### config.mk
export PLATFORM = ihp-sg13g2
export DESIGN_NAME = array_acc_sched
export DESIGN_NICKNAME = d
export VERILOG_FILES = /design/src/rtl/array_acc_pkg.sv /design/src/rtl/rr_arbiter.sv /design/src/rtl/array_acc_sched.sv
export SDC_FILE = /design/constraint.sdc
export NUM_CORES = 1
export LEC_CHECK = 0
export BUFFER_PORTS_ARGS = -buffer_cell sg13g2_buf_2
export CAP_MARGIN = 20
export CORE_ASPECT_RATIO = 0.5
export CORE_UTILIZATION = 25
export DETAILED_ROUTE_END_ITERATION = 8
export MAX_ROUTING_LAYER = Metal4
export PLACE_DENSITY_LB_ADDON = 0.05
export RECOVER_POWER = 50
export SKIP_LAST_GASP = 1
export SYNTH_ARGS = -nofsm -noshare
export SYNTH_HDL_FRONTEND = slang
export SYNTH_SLANG_ARGS = --single-unit
### constraint.sdc
create_clock -name clk -period 2.66 [get_ports clk]
set_input_delay 0.399 -clock clk [delete_from_list [all_inputs] [get_ports clk]]
set_output_delay 0.399 -clock clk [all_outputs]
set_load 0.01 [all_outputs]
### src/rtl/array_acc_pkg.sv
// Shared types and default widths for the array accumulator scheduler.
package array_acc_pkg;
   typedef enum logic {FILL, REPORT} state_e;

   localparam int DEF_NREQ  = 4;
   localparam int DEF_DW    = 8;
   localparam int DEF_DEPTH = 8;
   localparam int IDX_W     = $clog2(DEF_DEPTH);
   localparam int SRC_W     = $clog2(DEF_NREQ);
   localparam int CNT_W     = IDX_W + 1;
endpackage

### src/rtl/rr_arbiter.sv
// Combinational round-robin grant: first requester at or above ptr, wrapping.
module rr_arbiter #(
   parameter  int NREQ = 4,
   localparam int SW   = $clog2(NREQ)
) (
   input  logic [NREQ-1:0] req_i,
   input  logic [SW-1:0]   ptr_i,
   input  logic            en_i,
   output logic [NREQ-1:0] gnt_o,
   output logic [SW-1:0]   idx_o
);
   logic found;

   always_comb begin
      gnt_o = '0;
      idx_o = '0;
      found = 1'b0;
      for (int k = 0; k < NREQ; k++) begin
         if (en_i && !found && req_i[(int'(ptr_i) + k) % NREQ]) begin
            found = 1'b1;
            gnt_o[(int'(ptr_i) + k) % NREQ] = 1'b1;
            idx_o = SW'((int'(ptr_i) + k) % NREQ);
         end
      end
   end
endmodule

### src/rtl/array_acc_sched.sv
// Round-robin sample scheduler feeding a frame array and running sum;
// each full frame is offered downstream as one sum on a valid/ready port.
module array_acc_sched
   import array_acc_pkg::*;
#(
   parameter  int NREQ  = DEF_NREQ,
   parameter  int DW    = DEF_DW,
   parameter  int DEPTH = DEF_DEPTH,
   localparam int IW    = $clog2(DEPTH),
   localparam int SW    = $clog2(NREQ),
   localparam int CW    = IW + 1
) (
   input  logic               clk,
   input  logic               rst,
   input  logic [NREQ-1:0]    req_valid,
   input  logic [NREQ*DW-1:0] req_data,
   output logic [NREQ-1:0]    req_ready,
   input  logic               flush,
   output logic               sum_valid,
   input  logic               sum_ready,
   output logic [DW-1:0]      sum_out,
   output logic [SW-1:0]      sum_src_last,
   output logic [CW-1:0]      fill_level
);
   state_e          state_q;
   logic [SW-1:0]   ptr_q, ptr_d;
   logic [CW-1:0]   cnt_q;
   logic [IW-1:0]   wr_q;
   logic [DW-1:0]   sum_q, sum_d;
   logic [SW-1:0]   src_q;
   logic            vld_q;
   logic [DW-1:0]   frame_q [DEPTH];
   logic [NREQ-1:0] gnt;
   logic [SW-1:0]   gidx;
   logic [DW-1:0]   smp;
   logic            xfer;
   logic [DW-1:0]   frame_sum;

   rr_arbiter #(.NREQ(NREQ)) u_arb (
      .req_i (req_valid),
      .ptr_i (ptr_q),
      .en_i  (state_q == FILL && !flush),
      .gnt_o (gnt),
      .idx_o (gidx)
   );

   assign xfer  = |gnt;
   assign smp   = req_data[int'(gidx)*DW +: DW];
   assign sum_d = sum_q + smp;
   assign ptr_d = SW'((int'(gidx) + 1) % NREQ);

   always_ff @(posedge clk or posedge rst) begin
      if (rst) begin
         state_q <= FILL;
         ptr_q   <= '0;
         cnt_q   <= '0;
         wr_q    <= '0;
         sum_q   <= '0;
         src_q   <= '0;
         vld_q   <= 1'b0;
      end else begin
         unique case (state_q)
            FILL: begin
               if (flush) begin
                  cnt_q <= '0;
                  wr_q  <= '0;
                  sum_q <= '0;
               end else if (xfer) begin
                  wr_q  <= wr_q + 1'b1;
                  sum_q <= sum_d;
                  cnt_q <= cnt_q + 1'b1;
                  ptr_q <= ptr_d;
                  if (cnt_q == CW'(DEPTH - 1)) begin
                     state_q <= REPORT;
                     src_q   <= gidx;
                     vld_q   <= 1'b1;
                  end
               end
            end
            REPORT: begin
               if (flush || sum_ready) begin
                  cnt_q   <= '0;
                  wr_q    <= '0;
                  sum_q   <= '0;
                  vld_q   <= 1'b0;
                  state_q <= FILL;
               end
            end
            default: state_q <= FILL;
         endcase
      end
   end

   // Frame storage carries no reset; its contents are only meaningful per frame.
   always_ff @(posedge clk) begin
      if (state_q == FILL && !flush && xfer) frame_q[wr_q] <= smp;
   end

   always_comb begin
      frame_sum = '0;
      for (int i = 0; i < DEPTH; i++) frame_sum = frame_sum + frame_q[i];
   end

   assign req_ready    = gnt;
   assign sum_valid    = vld_q;
   assign sum_out      = sum_q;
   assign sum_src_last = src_q;
   assign fill_level   = cnt_q;

   a_onehot_gnt: assert property (
      @(posedge clk) disable iff (rst) $onehot0(req_ready));

   a_frame_sum: assert property (
      @(posedge clk) disable iff (rst)
      (state_q == REPORT) |-> (frame_sum == sum_q));
endmodule

==> metrics.txt, run 1 <==
Synth cell types=32; Fin Hold WS=297.4 ps; CP max-delay cell=mux4_1; min cycle time layout=2383 ps; Reg area=roughly 880 um2; most common cell after layout, fill and taps aside=buf_2; Critical Path AT=between 2000 and 2500 ps; crit-path max FO=7; kind of cell adding the most delay to the critical path=multiplexers; post-synthesis sequential area ratio=0.3132; FP Rows=19; CP max stage delay=between 300 and 400 ps; Least-Margin Pin Slew=between 300 and 400 ps; Top-Level Pins=59; hold_buf cts=0; Net Count, Synth=232; Core ar.=10760 um2; total global-route track usage=0.07197; commonest non-fill, non-tap cells in the layout=buf_2, buf_1, nor2_1; combinational share of power=0.450; area of the multi-input gates=roughly 1800 um2; HP Class=register to register; Slew headroom=0.8606; Worst EP required=2690 ps; DP Area=3420 um2; input/output buffers=58; fillers=733; Detailed Route WL=roughly 7500 um; Initial Util=0.2618; Seq cells post-synth=18; DIE WIDTH=185.1 um; Non-Filler Instances=269; max_cap viols=0; outcome=finished, final reports clean; RSZ-0062 raised after global routing=no; clock-pin slew on the worst setup and hold paths=~30 ps; Critical Path Start Type=input pin; clk buf depth=2; max-fanout violation count=0; YS warnings=1; R2R setup slack=360 ps; drt first pass iters=4; Clk pwr share=0.161; Internal=923.6 uW; Placed Instances=262; nets@finish=309; Post-CTS Resized=0; maximum vdd ir drop=2.003 mV; cell area after synthesis=~2800 um2; DRC errors left=0; area grow syn2layout=25.39%; critical path type=input pin to register; CP bufs+invs=3; setup bufs post-CTS=0; fin crit share=0.8958; Worst Skew=1.537 ps; Slew Viols, Final=0; Placer Congestion=0.6703; Crit. End Element=register; DP HPWL=6283 um; sw power=477.9 uW; CTS buffer count=5; switching part of the total=0.3409; Inserted Diodes=0; Final Total Pwr=about 1400 uW; CTS root buffer=buf_8; setup TNS=0 ps; # H-tree levels=2; Leak Pwr=roughly 0.47 uW; vias=1605; Post-Syn Instances=~190; vias in the first global route=around 1800; Vias/cell=5.967; setup violators final=0; Final ANT Viol Nets=0; WL per Instance=27.81 um; CTS tree=built; layout cell share with drive strength beyond 1=0.2268; syn_area_per_cell=around 15 um2; final instance area=3531 um2; GRT overflow=0; die height=110.0 um; Final Hold Fails=0; initial antenna violation count=0; Skew-Pair Late Insertion Delay=140 ps; Seq pwr share=0.389; pin count of the biggest net entering global routing=9; tap cells=0; Pwr Density=397.1 nW/um2; fmax=about 0.42 GHz; First DRT Iteration DRCs=53; die area=20370 um2; Num Clock Sinks=18; worst-path cell chain=buf_2, nand2b_2, nand3_1, a21oi_2, buf_2, mux4_1, buf_1, nor3_1, a21o_1, nor4_1, nor4_1, mux2_1, mux2_1; first-pass GRT wire length=about 12000 um
-- Yosys cell counts (all sizes together) --
cell type,count,share of area
a221oi,5,0.026
nand4,6,0.023
and2,6,0.019
o21ai,16,0.052
nor2b,5,0.016
xnor2,1,0.0052
a21o,10,0.045
nand3,8,0.026
or2,3,0.0097
mux4,8,0.11
xor2,8,0.041
nand2,16,0.043
nand3b,2,0.0090
nand2b,6,0.023
nor3,7,0.025
dfrbpq,18,0.31
or3,3,0.014
nor4,7,0.027
buf,5,0.019
mux2,2,0.013
nor2,20,0.053
and4,2,0.010
inv,11,0.021
a21oi,14,0.047
a22oi,3,0.012
-- stage by stage --
stage               setup WS, ps    util
global route               79.57  0.3283
floorplan                  493.0       -
global placement           151.1  0.3180
detailed placement         112.2  0.3180
CTS                        262.4  0.3300
finish                     277.1  0.3283
-- cell type report --
class / instances / share of cell area
multi-input combinational: 158 / 0.5154
clock buffer: 5 / 0.03340
sequential: 18 / 0.2497
timing repair buffer: 75 / 0.1814
clock inverter: 2 / 0.003083
inverter: 11 / 0.01696
-- power groups by stage --
stage,clock [uW],combinational [uW],sequential [uW]
6_report,225,631,545
4_1_cts,231,646,550
3_3_place_gp,0,640,551
3_5_place_dp,0,647,550
2_1_floorplan,0,432,557
5_1_grt,245,713,560
-- logic make-up after synthesis --
logic type / count (synthesis) / synth area share
compound gates: 48 / 0.1810
xor+xnor: 9 / 0.04639
buf+inv: 16 / 0.04059
flops: 18 / 0.3132
mux: 10 / 0.1211
simple gates: 91 / 0.2977
-- registers in the layout, summed over array words and instances (netlist names) --
register	cells
sum_out	8
sum_src_last	2
ptr_q	2
fill_level	4
sum_valid	1
state_q	1
-- layer usage --
| layer | GRT usage | wire (um) |
|---|---|---|
| Metal2 | 0.1144 | 3694 |
| Metal3 | 0.09501 | 3754 |
| Metal4 | 0 | 31 |
| Metal5 | - | 0 |
-- worst register-to-register path, stage delays in order (launching register included) --
cell	delay [ps]
dfrbpq_1	220
buf_1	140
nand2b_1	90
a21o_1	120
a21o_1	210
buf_4	180
mux4_1	200
and2_1	130
nor3_1	120
a21o_1	190
nor4_1	80
nor4_1	180
mux2_1	200
mux2_1	130
-- worst paths after layout --
check                                 to  cells past startpoint         start
max                           sum_out[7]                     13  req_valid[3]
min                            sum_valid                      2     sum_valid
max reg2reg                   sum_out[7]                     13      ptr_q[1]
min reg2reg                    sum_valid                      2     sum_valid
max in group asynchronous     sum_out[2]                      3           rst
min in group asynchronous  fill_level[2]                      2           rst
Power figures use the tool's default switching activity.
==> run 2: changes to the inputs <==
- GPL_TIMING_DRIVEN: default -> 1
- RECOVER_POWER: 50 -> 100
==> run 2 against run 1 <==
  * First-iteration DRC count decreased by 9.4%
  * Core utilization decreased by 0.15 points
  * Flip-flop and latch count unchanged
  * Critical path depth unchanged
  * Cell count unchanged
  * Worst hold slack about the same
  * Count of clock-buffer cells in the layout unchanged
  * Critical path type unchanged
  * Critical endpoint unchanged
  * Largest cell class unchanged
==> metrics.txt, run 2 (synthesized netlist as in run 1, its figures left out) <==
outcome=finished, final reports clean; input/output buffers=58; CTS buffer count=5; Critical Path Start Type=input pin; CTS tree=built; max-fanout violation count=0; commonest non-fill, non-tap cells in the layout=buf_2, buf_1, nor2_1; CTS root buffer=buf_8; Core ar.=10760 um2; CP max stage delay=between 300 and 400 ps; fmax=0.4178 GHz; Least-Margin Pin Slew=349.8 ps; clk buf depth=2; Post-CTS Resized=0; # H-tree levels=2; Skew-Pair Late Insertion Delay=140 ps; max FFs per register=8; clock-pin slew on the worst setup and hold paths=30 ps; Placer Congestion=0.6703; Initial Util=0.2618; first-pass GRT wire length=11910 um; setup bufs post-CTS=0; Critical Path AT=2420 ps; die height=~110 um; area grow syn2layout=24.81%; DRC errors left=0; Final Hold Fails=0; Top-Level Pins=59; Crit. End Element=register; maximum vdd ir drop=2.001 mV; fin crit share=0.8997; DIE WIDTH=185.1 um; tap cells=0; critical path type=input pin to register; final core occ=0.3268; min cycle time layout=2393 ps; setup violators final=0; Slew Viols, Final=0; nets@finish=309; FP Rows=19; Worst EP required=2690 ps; HP Class=register to register; GRT overflow=0; WL per Instance=about 28 um; vias in the first global route=~1800; layout cell share with drive strength beyond 1=0.1933; Inserted Diodes=0; die area=20370 um2; Num Clock Sinks=18; RSZ-0062 raised after global routing=no; initial antenna violation count=0; pin count of the biggest net entering global routing=9; vias=~1600; Detailed Route WL=7470 um; worst-path cell chain=buf_1, nor2_2, nand2_2, a21oi_2, buf_2, mux4_1, nand3_1, nand3_1, nor3_2, nor4_1, nor4_1, mux2_1, mux2_1; Pwr Density=396.7 nW/um2; drt first pass iters=4; CP max-delay cell=mux4_1; total global-route track usage=0.07197; setup TNS=0 ps; Leak Pwr=0.4666 uW; max_cap viols=0; most common cell after layout, fill and taps aside=buf_2; crit-path max FO=7; hold_buf cts=0; Vias/cell=5.907; Slew headroom=0.8605; Worst Skew=1.626 ps; Final ANT Viol Nets=0; First DRT Iteration DRCs=48; DP HPWL=roughly 6300 um
run 2: changes by cell type in the layout (fill, tap and decap cells not counted):
| cell | delta |
|---|---|
| buf_1 | +9 |
| buf_2 | -9 |
run 2: area by class of cell:
type | count | area (um2)
clock buffers | 5 | 117.9
clock inverters | 2 | 10.89
fillers | 729 | 7241
inverters | 11 | 59.88
multi-input cells | 158 | 1820
flip-flops and latches | 18 | 881.8
repair buffers | 75 | 624.2
run 2: metrics by stage:
stage                     power [uW]  cells  hold slack [ps]  setup WS (ps)  area (um2)
after floorplan                988.9    192            297.0          493.0        2816
after global placement          1191    262            295.0          151.1        3420
after detailed placement        1197    262            291.7          112.2        3420
after CTS                       1427    269            307.0          262.4        3549
after global routing            1511    269            322.1          59.94        3514
final                           1394    269            297.4          266.8        3514
run 2: worst paths after layout:
kind	end	cells past startpoint	start	slack, ps
min reg2reg	sum_valid	2	sum_valid	300
max reg2reg	sum_out[7]	13	ptr_q[1]	350
min	sum_valid	2	sum_valid	300
max	sum_out[7]	13	flush	270
max in group asynchronous	sum_out[2]	3	rst	1820
min in group asynchronous	fill_level[2]	2	rst	520
run 2: per-layer routing:
metal | routed length [um] | track usage
Metal2 | 3722 | 0.1144
Metal3 | 3736 | 0.09501
Metal4 | 11 | 0
Metal5 | 0 | -
run 2: where the power goes:
group	total, uW	internal [uW]	switching [uW]
clock	225	141	83.9
combinational	624	288	336
sequential	545	487	57.8
run 2: critical path, delay by kind of cell:
| family | cells | cell delay [ps] |
|---|---|---|
| simple gates | 7 | 910 |
| mux | 3 | 660 |
| compound gates | 1 | 190 |
| buf+inv | 2 | 250 |
==> run 3: changes to the inputs <==
- clock period: 2.66 -> 3 ns (I/O delays scaled with it)
==> run 3 against run 2 <==
  * Power down 12%
  * First-iteration DRC count up 35%
  * Non-clock buffer count down 4
  * Critical path type unchanged
  * Largest cell class unchanged
  * Largest power group unchanged
  * Design area down 1.1%
  * Register-to-register slack better by 140 ps
==> metrics.txt, run 3 (synthesized netlist as in run 1, its figures left out) <==
Leak Pwr=0.4630 uW; DRC errors left=0; Core ar.=10760 um2; Slew Viols, Final=0; CP bufs+invs=2; setup TNS=0 ps; Slew headroom=0.8633; nets@finish=a little over 300; Detailed Route WL=7272 um; Worst Skew=approximately 1.1 ps; most common cell after layout, fill and taps aside=buf_2; outcome=finished, final reports clean; Inserted Diodes=0; first-pass GRT wire length=11250 um; fmax=0.3744 GHz; Final ANT Viol Nets=0; initial antenna violation count=0; # H-tree levels=2; commonest non-fill, non-tap cells in the layout=buf_2, buf_1, nor2_1; Reg2Reg Depth=12; CTS root buffer=buf_8; WHS Path Cells=1; Num Clock Sinks=18; total global-route track usage=0.06861; FP Rows=19; Placer Congestion=about 0.66; setup violators final=0; maximum vdd ir drop=3.486 mV; max_cap viols=0; clk buf depth=2; Least-Margin Pin Slew=around 340 ps; crit-path max FO=8; Critical Path AT=2700 ps; DIE WIDTH=185.1 um; Post-CTS Resized=0; Hold Path End=sum_out[3]; Fin Hold WS=285.4 ps; First DRT Iteration DRCs=65; Vias/cell=6.034; worst-path cell chain=buf_2, nor2_1, nand2_2, a21oi_2, mux4_1, buf_1, nand4_1, nand3_1, nor3_2, nor4_1, nor4_1, mux2_1, mux2_1; Skew-Pair Late Insertion Delay=140 ps; CP max-delay cell=mux4_1; Pwr Density=353.0 nW/um2; HP Class=register to register; vias in the first global route=1740; Worst EP required=~3000 ps; final core occ=0.3230; hold_buf cts=0; Setup WS post-layout=329.2 ps; area grow syn2layout=23.39%; setup bufs post-CTS=0; input/output buffers=58; fin crit share=0.8903; CTS tree=built; RSZ-0062 raised after global routing=no; CTS buffer count=5; critical path type=input pin to register; vias=1599; Hold Startpoint=sum_out[3]; CP max stage delay=360 ps; DP HPWL=6081 um; worst reg2reg endpoint=sum_out[7]; R2R setup slack=slightly below 500 ps; clock-pin slew on the worst setup and hold paths=30 ps; Initial Util=0.2618; pin count of the biggest net entering global routing=9; die area=20370 um2; DP Worst Slack=321.6 ps; reg2reg start=state_q; drt first pass iters=4; kind of cell adding the most delay to the critical path=simple AND/OR/NAND/NOR gates; Top-Level Pins=around 60; tap cells=0; Crit. End Element=register; Critical Path Start Type=input pin; die height=~110 um; WL per Instance=roughly 27 um; max FFs per register=8; layout cell share with drive strength beyond 1=0.1887; min cycle time layout=2671 ps; max-fanout violation count=0; GRT overflow=0; Final Hold Fails=0
## run 3: cell types whose count changed in the layout (fill, tap and decap cells not counted)
cell | previous run | this run
buf_1 | 34 | 31
buf_4 | 1 | 0
nor2_1 | 19 | 20
nor2_2 | 1 | 0
## run 3: worst max path at each step
stage               slack, ps         end  cells after the start         start
finish                    330  sum_out[7]                     13         flush
global route              150  sum_out[6]                     13         flush
CTS                       470  sum_out[7]                     13  req_valid[3]
detailed placement        320  sum_out[7]                     13  req_valid[3]
global placement          390  sum_out[7]                     13  req_valid[3]
floorplan                 780  sum_out[7]                     12  req_valid[3]
## run 3: report_power, final
part	internal, uW	switching (uW)
sequential	432	47.4
combinational	251	299
clock	125	72.2
## run 3: worst register-to-register path, stage by stage, from the launching register on
cell and delay [ps]:
dfrbpq_1 200, nor2_1 250, nand2_2 140, a21oi_2 310, mux4_1 360, buf_1 140, nand4_1 70, nand3_1 130
nor3_2 180, nor4_1 90, nor4_1 180, mux2_1 200, mux2_1 130
## run 3: area by class of cell
| class | count | area [um2] |
|---|---|---|
| fill | 761 | 7281 |
| sequential | 18 | 881.8 |
| timing repair buffer | 71 | 587.9 |
| multi-input combinational | 158 | 1816 |
| clock inverter | 2 | 10.89 |
| inverter | 11 | 59.88 |
| clock buffer | 5 | 117.9 |
## run 3: routing by layer
layer	vias to the layer above	track usage	wire length, um
Metal1	871	-	-
Metal2	722	0.1080	3672
Metal3	6	0.09139	3596
Metal4	0	0	3
Metal5	-	-	0
## run 3: through the flow
step | std cells | total power [uW] | area [um2]
final | 265 | 1226 | 3475
after global routing | 265 | 1320 | 3475
after CTS | 265 | 1255 | 3513
after detailed placement | 258 | 1053 | 3384
after global placement | 258 | 1051 | 3384
after floorplan | 192 | 876.8 | 2816
